$ cat src/rtl/spi_frame_decoder.sv
// +----------------------------------------------------------------------------+
// | spi_frame_decoder                                                          |
// | SPI mode-0 slave frame decoder: R/W bit, address, data -> register strobes.|
// | Optional frame_err output enabled by macro SPI_FRAME_DECODER_ERR_EN.       |
// | Revision: 1.0                                                              |
// +----------------------------------------------------------------------------+
`default_nettype none

module spi_frame_decoder #(
   parameter int ADDR_W = 7,
   parameter int DATA_W = 8
) (
   input  logic              rstb,
   input  logic              clk,
   input  logic              ena,
   input  logic              spi_sclk,
   input  logic              spi_cs_n,
   input  logic              spi_mosi,
   output logic              spi_miso,
   output logic [ADDR_W-1:0] reg_addr,
   output logic [DATA_W-1:0] reg_wdata,
   output logic              reg_we,
   output logic              reg_re,
   input  logic [DATA_W-1:0] reg_rdata
`ifdef SPI_FRAME_DECODER_ERR_EN
   ,
   output logic              frame_err
`endif
);

   localparam int c_FL = 1 + ADDR_W + DATA_W;
   localparam int c_CW = $clog2(c_FL + 1);
   localparam int c_TW = $clog2(DATA_W + 1);
   localparam logic [c_CW-1:0] c_ADDR_LAST  = c_CW'(ADDR_W);
   localparam logic [c_CW-1:0] c_FRAME_LAST = c_CW'(c_FL - 1);

   localparam logic [1:0] c_IDLE = 2'd0;
   localparam logic [1:0] c_CMD  = 2'd1;
   localparam logic [1:0] c_DATA = 2'd2;
   localparam logic [1:0] c_DONE = 2'd3;

   logic [1:0]        r_state;
   logic              r_sclk_d;
   logic              r_cs_d;
   logic [c_CW-1:0]   r_bit_cnt;
   logic [c_FL-1:0]   r_shift;
   logic [DATA_W-1:0] r_tx;
   logic [c_TW-1:0]   r_tx_cnt;
   logic              r_miso;
   logic              r_we;
   logic              r_re;
   logic [ADDR_W-1:0] r_addr;
   logic [DATA_W-1:0] r_wdata;

   logic              w_active;
   logic              w_rise;
   logic              w_fall;
   logic [c_FL-1:0]   w_shift_next;

   assign w_active     = ~spi_cs_n & ena;
   assign w_rise       = w_active & spi_sclk & ~r_sclk_d;
   assign w_fall       = w_active & ~spi_sclk & r_sclk_d;
   assign w_shift_next = {r_shift[c_FL-2:0], spi_mosi};

   // r_cs_d resets low so a frame already in progress at reset release is skipped
   always_ff @(posedge clk or negedge rstb) begin
      if (!rstb) begin
         r_state   <= c_IDLE;
         r_sclk_d  <= 1'b0;
         r_cs_d    <= 1'b0;
         r_bit_cnt <= '0;
         r_shift   <= '0;
         r_tx      <= '0;
         r_tx_cnt  <= '0;
         r_miso    <= 1'b0;
         r_we      <= 1'b0;
         r_re      <= 1'b0;
         r_addr    <= '0;
         r_wdata   <= '0;
      end else begin
         r_sclk_d <= spi_sclk;
         r_cs_d   <= spi_cs_n;
         r_we     <= 1'b0;
         r_re     <= 1'b0;
         if (!w_active) begin
            r_state   <= c_IDLE;
            r_bit_cnt <= '0;
            r_tx_cnt  <= '0;
            r_miso    <= 1'b0;
         end else begin
            case (r_state)
               c_IDLE: begin
                  r_bit_cnt <= '0;
                  r_tx_cnt  <= '0;
                  r_miso    <= 1'b0;
                  if (r_cs_d) begin
                     r_state <= c_CMD;
                  end
               end
               c_CMD: begin
                  if (w_rise) begin
                     r_shift   <= w_shift_next;
                     r_bit_cnt <= r_bit_cnt + c_CW'(1);
                     if (r_bit_cnt == c_ADDR_LAST) begin
                        r_addr  <= w_shift_next[ADDR_W-1:0];
                        r_re    <= ~w_shift_next[ADDR_W];
                        r_state <= c_DATA;
                     end
                  end
               end
               c_DATA: begin
                  // reg_rdata is valid while reg_re is high, so load the shifter then
                  if (r_re) begin
                     r_tx     <= reg_rdata;
                     r_tx_cnt <= c_TW'(DATA_W);
                  end else if (w_fall) begin
                     if (r_tx_cnt != '0) begin
                        r_miso   <= r_tx[DATA_W-1];
                        r_tx     <= r_tx << 1;
                        r_tx_cnt <= r_tx_cnt - c_TW'(1);
                     end else begin
                        r_miso <= 1'b0;
                     end
                  end
                  if (w_rise) begin
                     r_shift   <= w_shift_next;
                     r_bit_cnt <= r_bit_cnt + c_CW'(1);
                     if (r_bit_cnt == c_FRAME_LAST) begin
                        if (w_shift_next[c_FL-1]) begin
                           r_wdata <= w_shift_next[DATA_W-1:0];
                        end
                        r_we    <= w_shift_next[c_FL-1];
                        r_state <= c_DONE;
                     end
                  end
               end
               default: begin
                  r_miso <= 1'b0;
               end
            endcase
         end
      end
   end

`ifdef SPI_FRAME_DECODER_ERR_EN
   logic r_frame_err;

   always_ff @(posedge clk or negedge rstb) begin
      if (!rstb) begin
         r_frame_err <= 1'b0;
      end else begin
         r_frame_err <= spi_cs_n & ((r_state == c_CMD) | (r_state == c_DATA));
      end
   end

   assign frame_err = r_frame_err;
`endif

   assign spi_miso  = r_miso;
   assign reg_addr  = r_addr;
   assign reg_wdata = r_wdata;
   assign reg_we    = r_we;
   assign reg_re    = r_re;

endmodule

`default_nettype wire
$ cat config.mk
export PLATFORM = asap7
export DESIGN_NAME = spi_frame_decoder
export DESIGN_NICKNAME = d
export VERILOG_FILES = /design/src/rtl/spi_frame_decoder.sv
export SDC_FILE = /design/constraint.sdc
export NUM_CORES = 1
export LEC_CHECK = 0
export BUFFER_PORTS_ARGS = -buffer_cell BUFx4_ASAP7_75t_R
export CAP_MARGIN = 10
export CORE_MARGIN = 0.5
export CORE_UTILIZATION = 40
export CORNER = WC
export DETAILED_ROUTE_END_ITERATION = 12
export GPL_ROUTABILITY_DRIVEN = 0
export HOLD_SLACK_MARGIN = 12.0
export PLACE_DENSITY = 0.63
export SETUP_SLACK_MARGIN = 5.0
export SYNTH_ARGS = -nofsm -noshare
export SYNTH_HDL_FRONTEND = slang
export SYNTH_SLANG_ARGS = --single-unit
$ cat constraint.sdc
# times in ps, capacitances in fF
create_clock -name clk -period 905 [get_ports clk]
set_input_delay 271.5 -clock clk [delete_from_list [all_inputs] [get_ports clk]]
set_output_delay 271.5 -clock clk [all_outputs]
set_load 10 [all_outputs]
==> results.sh, run 1 <==
export IMPL_crit_chain="BUFx2, INVx1, BUFx4"
export IMPL_m2_length_um=296
export IMPL_routedWlPerCell_um=1.692
export IMPL_cts_buffers=5
export IMPL_setup_worst_path_start_class="flop"
export IMPL_hold_viol_final=0
export IMPL_reg2reg_slack_ps=341
export IMPL_clk_path_buf_depth=2
export IMPL_core_area_sq_um=101.4
export IMPL_worstMarginPinSlew_ps=210.7
export IMPL_multi_input_area_sq_um=17.90
export IMPL_fin_skew_ps=9.084
export IMPL_crit_required_ps=634
export IMPL_start_util_pct=41.35
export IMPL_crit_type="flop to output pin"
export IMPL_cp_slowest_stage_delay_ps=95
export IMPL_rsz0062_at_grt="no"
export IMPL_power_leakage_nw=511.0
export IMPL_ys_dominant_reg_cell="DFFASRHQNx1"
export IMPL_vdd_ir_drop_max_mv=0.6690
export IMPL_overflow=0
export IMPL_max_slew_margin_pct=34.14
export IMPL_die_area_sq_um=126.3
export IMPL_drt_iter0_drc=85
export IMPL_drt_antenna_violating_nets=0
export IMPL_layout_common_cells="54 x DFFASRHQNx1, 54 x TIEHIx1, 36 x INVx1"
export IMPL_hold_class="flop to flop"
export IMPL_status="finished, final reports clean"
export IMPL_vias=2789
export IMPL_die_w_um=11.24
export IMPL_yosysSeqAreaShare_pct=48.82
export IMPL_insertion_delay_ps=87
export IMPL_firstDrtPassIters=2
export IMPL_core_rowCount=37
export IMPL_regArea_sq_um=20.47
export IMPL_wirelength_um=719
export IMPL_pin_count=32
export IMPL_clkTransAtPathRegs_ps=73
export IMPL_nets=364
export IMPL_root_buffer="BUFx2"
export IMPL_yosys_warnings=1
export IMPL_syn2layout_area_growth_pct=15.93
export IMPL_io_buffers=31
export IMPL_drc=0
export IMPL_place_area_sq_um=47.78
export IMPL_maxCapViolCount=0
export IMPL_dieHeight_um=11.24
export IMPL_fmax_mhz=1464
export IMPL_first_global_vias=2524
export IMPL_fillers=515
export IMPL_syn_avg_cell_area_sq_um=0.1492
export IMPL_cts_setup_buffers=0
export IMPL_critPathArrivalTime_ps=412
export IMPL_end_kind="output pin"
export IMPL_viasPerCell=6.562
export IMPL_diodes=0
export IMPL_grt_pass1_wl_um=1182
export IMPL_synth_seq_cells=54
export IMPL_track_usage_pct=7.239
export IMPL_cp_slowest_cell="DFFASRHQNx1"
export IMPL_holdBufCountCts=0
export IMPL_final_area_sq_um=48.61
export IMPL_cts_sinks=54
export IMPL_place_hpwl_um=503.1
export IMPL_synth_cells=281
export IMPL_cts_repair_resize_count=0
export IMPL_setup_tns_ps=0
export IMPL_min_period_ps=683.2
export IMPL_wl_m4_um=59
export IMPL_crit_fanout=25
export IMPL_setup_viol=0
export IMPL_pre_cts_ws_ps=200.6
export IMPL_synth_area_sq_um=41.93
export IMPL_finalCritPeriodShare_pct=75.49
export IMPL_synth_async_reset_ratio_pct=100.0
export IMPL_cts_tree="done"
export IMPL_htreeDepth=2
export IMPL_slew_viol_final=0
export IMPL_power_density_nw_per_um2=1608
export IMPL_m3WireLength_um=348
export IMPL_grt_max_degree=55
export IMPL_total_power_mw=0.07815
export IMPL_final_layout_size_suffix_gt1_share_pct=25.64
export IMPL_fin_ws_ps=221.8
export IMPL_yosysUniqueCellTypes=32
## synthesized netlist by cell type (all sizes together) (2+ instances only)
library cell  instances  area, sq um
DFFASRHQN            54        20.47
INV                  36        1.575
OA21                 31        3.164
BUF                  24        1.939
AOI21                17        1.983
NAND2                17        1.487
OR3                  16        1.400
OR4                  12        1.225
AND2                 11       0.9623
AO21                 10       0.8748
AOI211               10        1.750
AND4                  8       0.8165
NOR2                  4       0.3499
OR5                   4       0.4666
AND3                  3       0.2624
AO32                  3       0.3499
OAI21                 3       0.3499
AND5                  2       0.2333
AOI22                 2       0.2916
NOR3                  2       0.3208
OA211                 2       0.2333
OR2                   2       0.1750
## routing by layer
| metal | global-route usage [%] | up-vias | share of wire, % |
|---|---|---|---|
| M5 | 1.672 | 0 | 2.1 |
| M2 | 17.98 | 1579 | 41 |
| M4 | 2.135 | 18 | 8.2 |
| M6 | 0 | 0 | 0 |
| M7 | 0 | - | 0 |
| M1 | - | 1054 | - |
| M3 | 13.88 | 138 | 48 |
## kinds of logic after synthesis
family,synth area share (%)
other cells,0.1043
simple gates,18.74
buf+inv,8.380
flops,48.82
compound gates,23.57
xor+xnor,0.3825
## critical path, delay by kind of cell (launching register included)
kind	cells	cell delay, ps
buffers and inverters	3	229
flip-flops	1	95
## cell type report
class                           count  area share [%]
Sequential cell                    54           42.11
Multi-Input combinational cell    166           36.83
Timing Repair Buffer               33           6.809
Tie cell                           54           4.859
Tap cell                           74           4.439
Inverter                           36           3.239
Clock buffer                        7           1.530
Clock inverter                      1          0.1800
## registers in the layout, indices dropped and copies added (netlist names)
| signal | flops |
|---|---|
| r_bit_cnt | 5 |
| r_cs_d | 1 |
| r_sclk_d | 1 |
| r_shift | 15 |
| r_state | 2 |
| r_tx | 8 |
| r_tx_cnt | 4 |
| reg_addr | 7 |
| reg_re | 1 |
| reg_wdata | 8 |
| reg_we | 1 |
| spi_miso | 1 |
## stage by stage
stage / instances / hold WS, ps / utilization, %
detailed placement: 417 / 81.81 / 47.11
floorplan: 334 / 79.39 / -
global route: 425 / 74.31 / 47.93
global placement: 417 / 82.48 / 47.11
CTS: 425 / 73.20 / 47.93
finish: 425 / 71.06 / 47.93
## power breakdown
| part | internal, mW | switching [mW] | leakage [nW] | total [mW] |
|---|---|---|---|---|
| Clock | 0.0116 | 0.0171 | 13.7 | 0.0287 |
| Combinational | 0.00336 | 0.00516 | 373 | 0.00890 |
| Sequential | 0.0392 | 0.00124 | 124 | 0.0406 |
| Total | 0.0541 | 0.0235 | 511 | 0.0782 |
## final timing paths
kind,from,endpoint,depth (start not counted)
min reg2reg,r_shift[11]$_DFFE_PN0P_,r_shift[12]$_DFFE_PN0P_,1
max in group asynchronous,rstb,reg_we$_DFF_PN0_,1
min in group asynchronous,rstb,reg_wdata[7]$_DFFE_PN0P_,1
max reg2reg,r_state[1]$_DFFE_PN0P_,r_shift[11]$_DFFE_PN0P_,5
max,reg_re$_DFF_PN0_,reg_re,3
min,r_shift[11]$_DFFE_PN0P_,r_shift[12]$_DFFE_PN0P_,1
Power figures use the tool's default switching activity.
==> inputs of run 2 (changes only) <==
--- a/config.mk
+++ b/config.mk
@@ -5,6 +5,7 @@
 export SDC_FILE = /design/constraint.sdc
 export NUM_CORES = 1
 export LEC_CHECK = 0
+export ABC_AREA = 1
 export BUFFER_PORTS_ARGS = -buffer_cell BUFx4_ASAP7_75t_R
 export CAP_MARGIN = 10
 export CORE_MARGIN = 0.5
@@ -13,7 +14,7 @@
 export DETAILED_ROUTE_END_ITERATION = 12
 export GPL_ROUTABILITY_DRIVEN = 0
 export HOLD_SLACK_MARGIN = 12.0
-export PLACE_DENSITY = 0.63
+export PLACE_DENSITY = 0.62
 export SETUP_SLACK_MARGIN = 5.0
 export SYNTH_ARGS = -nofsm -noshare
 export SYNTH_HDL_FRONTEND = slang
==> constraint.sdc (replaced) <==
# times in ps, capacitances in fF
create_clock -name clk -period 650 [get_ports clk]
set_input_delay 195 -clock clk [delete_from_list [all_inputs] [get_ports clk]]
set_output_delay 195 -clock clk [all_outputs]
set_load 10 [all_outputs]
==> results.sh, run 2 <==
export IMPL_status="finished, final reports clean"
export IMPL_final_util_pct=48.07
export IMPL_hold_class="flop to flop"
export IMPL_critPathArrivalTime_ps=303
export IMPL_synth_top_cells_by_count="54 x DFFASRHQNx1, 48 x INVx1, 43 x OAI21x1"
export IMPL_cts_sinks=54
export IMPL_final_layout_size_suffix_gt1_share_pct=16.67
export IMPL_crit_required_ps=455
export IMPL_fin_skew_ps=9.907
export IMPL_m3WireLength_um=359
export IMPL_holdBufCountCts=0
export IMPL_sw_frac_of_total_pct=36.40
export IMPL_die_area_sq_um=130.4
export IMPL_start_util_pct=40.83
export IMPL_routedWlPerCell_um=1.479
export IMPL_r2r_start="r_state[0]$_DFFE_PN0P_"
export IMPL_min_to="r_tx[0]$_DFFE_PN0P_"
export IMPL_wl_m4_um=31
export IMPL_firstDrtPassIters=3
export IMPL_pin_count=32
export IMPL_reg2reg_depth=7
export IMPL_syn_avg_cell_area_sq_um=0.1397
export IMPL_crit_type="flop to output pin"
export IMPL_power_density_nw_per_um2=2789
export IMPL_yosysSeqAreaShare_pct=47.13
export IMPL_grt_pass1_wl_um=1188
export IMPL_total_power_mw=0.1426
export IMPL_internal_power_mw=0.09014
export IMPL_core_area_sq_um=106.4
export IMPL_p_clk_share_pct=26.2
export IMPL_hold_viol_final=0
export IMPL_setup_worst_path_start_class="flop"
export IMPL_layout_common_cells="54 x DFFASRHQNx1, 54 x TIEHIx1, 48 x INVx1"
export IMPL_largest_register="r_shift"
export IMPL_place_area_sq_um=50.39
export IMPL_min_period_ps=497.8
export IMPL_drc=0
export IMPL_viasPerCell=5.831
export IMPL_die_w_um=11.42
export IMPL_fin_ws_ps=152.2
export IMPL_drt_antenna_violating_nets=0
export IMPL_hold_slack_ps=79.95
export IMPL_m2_length_um=288
export IMPL_reg2reg_to="r_bit_cnt[0]$_DFFE_PN0P_"
export IMPL_overflow=0
export IMPL_worstMarginPinSlew_ps=205.3
export IMPL_place_inst=464
export IMPL_netlist_area_leader_share_pct=47.13
export IMPL_synth_area_leaders="DFFASRHQNx1 47%, OAI21x1 12%, NOR2x1 8.3%, NAND2x1 5.8%, AO21x1 5.4%"
export IMPL_track_usage_pct=6.878
export IMPL_cts_repair_resize_count=0
export IMPL_crit_fanout=3
export IMPL_insertion_delay_ps=88
export IMPL_nets=409
export IMPL_cts_setup_buffers=0
export IMPL_ys_dominant_reg_cell="DFFASRHQNx1"
export IMPL_yosysTopAreaCell="DFFASRHQNx1"
export IMPL_whs_path_depth=1
export IMPL_synth_seq_cells=54
export IMPL_yosys_warnings=1
export IMPL_vdd_ir_drop_max_mv=0.9243
export IMPL_power_leakage_nw=554.9
export IMPL_end_kind="output pin"
export IMPL_pre_cts_ws_ps=80.93
export IMPL_pwr_share_comb_pct=22.3
export IMPL_io_buffers=31
export IMPL_min_from="r_tx[0]$_DFFE_PN0P_"
export IMPL_dieHeight_um=11.42
export IMPL_reg2reg_slack_ps=166
export IMPL_place_hpwl_um=524.3
export IMPL_core_rowCount=38
export IMPL_max_slew_margin_pct=35.86
export IMPL_vias=2752
export IMPL_stdcell_count=472
export IMPL_diodes=0
export IMPL_htreeDepth=2
export IMPL_setup_viol=0
export IMPL_slew_viol_final=0
export IMPL_wirelength_um=698
export IMPL_cts_buffers=5
export IMPL_clkTransAtPathRegs_ps=75
export IMPL_rsz0062_at_grt="no"
export IMPL_grt_max_degree=55
export IMPL_final_area_sq_um=51.13
export IMPL_first_global_vias=2564
export IMPL_clk_path_buf_depth=2
export IMPL_largest_reg_flops=15
export IMPL_finalCritPeriodShare_pct=76.59
export IMPL_drt_iter0_drc=37
export IMPL_synth_area_sq_um=43.43
export IMPL_p_sw_mw=0.05191
export IMPL_fillers=589
export IMPL_synth_cells=311
export IMPL_setup_tns_ps=0
export IMPL_maxCapViolCount=0
export IMPL_synth_most_common_cell="DFFASRHQNx1"
export IMPL_synth_async_reset_ratio_pct=100.0
export IMPL_root_buffer="BUFx2"
export IMPL_yosysUniqueCellTypes=27
export IMPL_cts_tree="done"
export IMPL_syn2layout_area_growth_pct=17.72
export IMPL_seq_power_share_pct=51.5
export IMPL_fmax_mhz=2009
-- run 2: changes by cell type after synthesis, moves of 13 or more --
cell,delta
NOR2x1,+37
OA21x2,-27
OAI21x1,+40
BUFx2,-13
AO21x1,+17
-- run 2: routing by layer --
| metal | vias up | track usage (%) | part of all wire [%] |
|---|---|---|---|
| M5 | 0 | 1.742 | 2.7 |
| M1 | 1092 | - | - |
| M4 | 31 | 1.866 | 4.4 |
| M2 | 1548 | 16.41 | 41 |
| M6 | 0 | 0 | 0 |
| M3 | 81 | 13.70 | 51 |
| M7 | - | 0 | 0 |
-- run 2: area by class of cell --
type	count	area, sq um	area share [%]
clock buffer	7	0.6415	1.255
clock inverter	1	0.1021	0.1996
inverter	52	2.406	4.705
multi-input combinational	194	19.55	38.24
sequential	54	20.47	40.03
tap	76	2.216	4.334
tie	54	2.362	4.619
timing repair buffer	34	3.383	6.615
-- run 2: how the worst max path moves through the flow --
stage | start | end | slack [ps] | cells past startpoint
after floorplan | ena | r_bit_cnt[0]$_DFFE_PN0P_ | 145 | 7
after global placement | ena | r_bit_cnt[0]$_DFFE_PN0P_ | 85 | 8
after detailed placement | ena | r_bit_cnt[0]$_DFFE_PN0P_ | 81 | 8
after CTS | reg_re$_DFF_PN0_ | reg_re | 147 | 2
after global routing | reg_re$_DFF_PN0_ | reg_re | 137 | 2
final | reg_re$_DFF_PN0_ | reg_re | 152 | 2
-- run 2: power groups by stage --
stage | Clock, mW | Sequential, mW | Combinational, mW
CTS | 0.0389 | 0.0735 | 0.0319
global placement | 0 | 0.0752 | 0.0314
global route | 0.0410 | 0.0743 | 0.0338
floorplan | 0 | 0.0730 | 0.0272
detailed placement | 0 | 0.0753 | 0.0318
finish | 0.0374 | 0.0734 | 0.0318
-- run 2: logic make-up (layout without fill, tap and decap cells) --
logic type | after synthesis | after routing | share of synthesized area (%)
other | 1 | 54 | 0.1007
DFF | 54 | 54 | 47.13
and+or+nand+nor | 102 | 102 | 21.99
xor gates and xnor gates | 2 | 2 | 0.7385
AOI/OAI and AO/OA | 90 | 90 | 22.29
buffers and inverters | 62 | 94 | 7.754
-- run 2: worst max-delay path: stages (launching register included) --
cell and delay [ps]:
DFFASRHQNx1 109, INVx1 40, BUFx4 65
==> inputs of run 3 (changes only) <==
==> constraint.sdc (replaced) <==
# times in ps, capacitances in fF
create_clock -name clk -period 514 [get_ports clk]
set_input_delay 154.2 -clock clk [delete_from_list [all_inputs] [get_ports clk]]
set_output_delay 154.2 -clock clk [all_outputs]
set_load 10 [all_outputs]
==> results.sh, run 3 (synthesis results as in run 2) <==
export IMPL_grt_max_degree=55
export IMPL_r2r_start="r_state[0]$_DFFE_PN0P_"
export IMPL_largest_reg_flops=15
export IMPL_min_from="spi_sclk"
export IMPL_rsz0062_at_grt="no"
export IMPL_p_sw_mw=0.06688
export IMPL_place_inst=474
export IMPL_nets=419
export IMPL_fin_skew_ps=10.03
export IMPL_power_density_nw_per_um2=3406
export IMPL_final_layout_size_suffix_gt1_share_pct=18.72
export IMPL_routedWlPerCell_um=1.461
export IMPL_min_period_ps=460.6
export IMPL_vias=2812
export IMPL_root_buffer="BUFx2"
export IMPL_holdBufCountCts=0
export IMPL_pwr_share_comb_pct=23.6
export IMPL_layout_common_cells="54 x DFFASRHQNx1, 54 x TIEHIx1, 48 x INVx1"
export IMPL_startpoint="r_state[0]$_DFFE_PN0P_"
export IMPL_status="finished, final reports clean"
export IMPL_setup_worst_path_start_class="flop"
export IMPL_die_w_um=11.42
export IMPL_diodes=0
export IMPL_drt_iter0_drc=55
export IMPL_vdd_ir_drop_max_mv=1.263
export IMPL_p_clk_share_pct=24.0
export IMPL_internal_power_mw=0.1088
export IMPL_cts_setup_buffers=0
export IMPL_track_usage_pct=7.126
export IMPL_viasPerCell=5.834
export IMPL_cts_buffers=5
export IMPL_dieHeight_um=11.42
export IMPL_end_kind="flop"
export IMPL_clk_path_buf_depth=2
export IMPL_power_leakage_nw=571.5
export IMPL_grt_pass1_wl_um=1239
export IMPL_finalCritPeriodShare_pct=89.60
export IMPL_largest_register="r_shift"
export IMPL_first_global_vias=2702
export IMPL_critPathArrivalTime_ps=526
export IMPL_start_util_pct=40.83
export IMPL_core_rowCount=38
export IMPL_setup_viol=0
export IMPL_core_area_sq_um=106.4
export IMPL_cts_tree="done"
export IMPL_slew_viol_final=0
export IMPL_hold_viol_final=0
export IMPL_seq_power_share_pct=52.5
export IMPL_maxCapViolCount=0
export IMPL_insertion_delay_ps=90
export IMPL_hold_class="input pin to flop"
export IMPL_crit_fanout=15
export IMPL_clkTransAtPathRegs_ps=75
export IMPL_sw_frac_of_total_pct=37.94
export IMPL_drt_antenna_violating_nets=0
export IMPL_drc=0
export IMPL_pin_count=32
export IMPL_setup_tns_ps=0
export IMPL_worstMarginPinSlew_ps=194.5
export IMPL_crit_required_ps=580
export IMPL_htreeDepth=2
export IMPL_fmax_mhz=2171
export IMPL_cts_sinks=54
export IMPL_die_area_sq_um=130.4
export IMPL_cts_repair_resize_count=0
export IMPL_io_buffers=31
export IMPL_stdcell_count=482
export IMPL_wirelength_um=704
export IMPL_place_hpwl_um=517.3
export IMPL_syn2layout_area_growth_pct=19.17
export IMPL_overflow=0
export IMPL_max_slew_margin_pct=39.21
export IMPL_firstDrtPassIters=2
export IMPL_crit_type="flop to flop"
export IMPL_fillers=604
[run 3: cell types whose count changed in the layout (fill, tap and decap cells not counted)]
cell and delta:
INVx5 -1, BUFx10 -1, INVx3 +1, BUFx5 +1, BUFx2 +9, INVx4 +1
[run 3: worst max-delay path: stages, from the launching register on]
cell and delay, ps:
DFFASRHQNx1 155, NOR2x1 54, NAND2x1 49, NAND2x2 34, BUFx2 43, NAND2x2 54, AO21x1 45
[run 3: cell type report]
cell class / instances / area [sq um] / area share (%)
tie: 54 / 2.362 / 4.563
inverter: 52 / 2.406 / 4.648
clock inverter: 2 / 0.1604 / 0.3099
clock buffer: 6 / 0.4374 / 0.8451
timing repair buffer: 44 / 4.155 / 8.028
multi-input combinational: 194 / 19.55 / 37.77
tap: 76 / 2.216 / 4.282
sequential: 54 / 20.47 / 39.55
[run 3: path summary, 6_finish.rpt]
check / endpoint / slack, ps / cells past startpoint
setup / recovery: r_shift[8]$_DFFE_PN0P_ / 53 / 6
hold reg to reg: reg_wdata[7]$_DFFE_PN0P_ / 80 / 1
setup reg to reg: r_shift[8]$_DFFE_PN0P_ / 53 / 6
max in group asynchronous: r_cs_d$_DFF_PN0_ / 367 / 1
hold / removal: r_sclk_d$_DFF_PN0_ / 67 / 1
min in group asynchronous: reg_addr[0]$_DFFE_PN0P_ / 91 / 1
[run 3: through the flow]
| stage | instance area [sq um] | worst slack (ps) | power, mW | utilization, % | hold WS, ps |
|---|---|---|---|---|---|
| 6_report | 51.76 | 53.45 | 0.1763 | 48.66 | 67.08 |
| 5_1_grt | 51.76 | 36.94 | 0.1841 | 48.66 | 56.46 |
| 4_1_cts | 51.76 | 48.05 | 0.1782 | 48.66 | 61.41 |
| 3_5_place_dp | 51.16 | 9.939 | 0.1365 | 48.09 | 84.25 |
| 3_3_place_gp | 51.16 | 18.38 | 0.1361 | 48.09 | 85.98 |
| 2_1_floorplan | 45.75 | 50.10 | 0.1267 | - | 80.09 |
[run 3: power groups by stage]
stage	clock network [mW]	registers [mW]	logic (mW)
after CTS	0.0438	0.0927	0.0417
after detailed placement	0	0.0949	0.0416
after floorplan	0	0.0923	0.0344
after global routing	0.0462	0.0935	0.0444
final	0.0423	0.0925	0.0415
after global placement	0	0.0949	0.0413
[run 3: per-layer routing]
metal | global-route usage, % | wire length, um | share of wire [%] | vias to the layer above
M1 | - | - | - | 1112
M7 | 0 | 0 | 0 | -
M2 | 17.20 | 289 | 41 | 1577
M5 | 1.805 | 18 | 2.6 | 0
M3 | 14.12 | 356 | 51 | 93
M4 | 1.836 | 38 | 5.4 | 30
M6 | 0 | 0 | 0 | 0
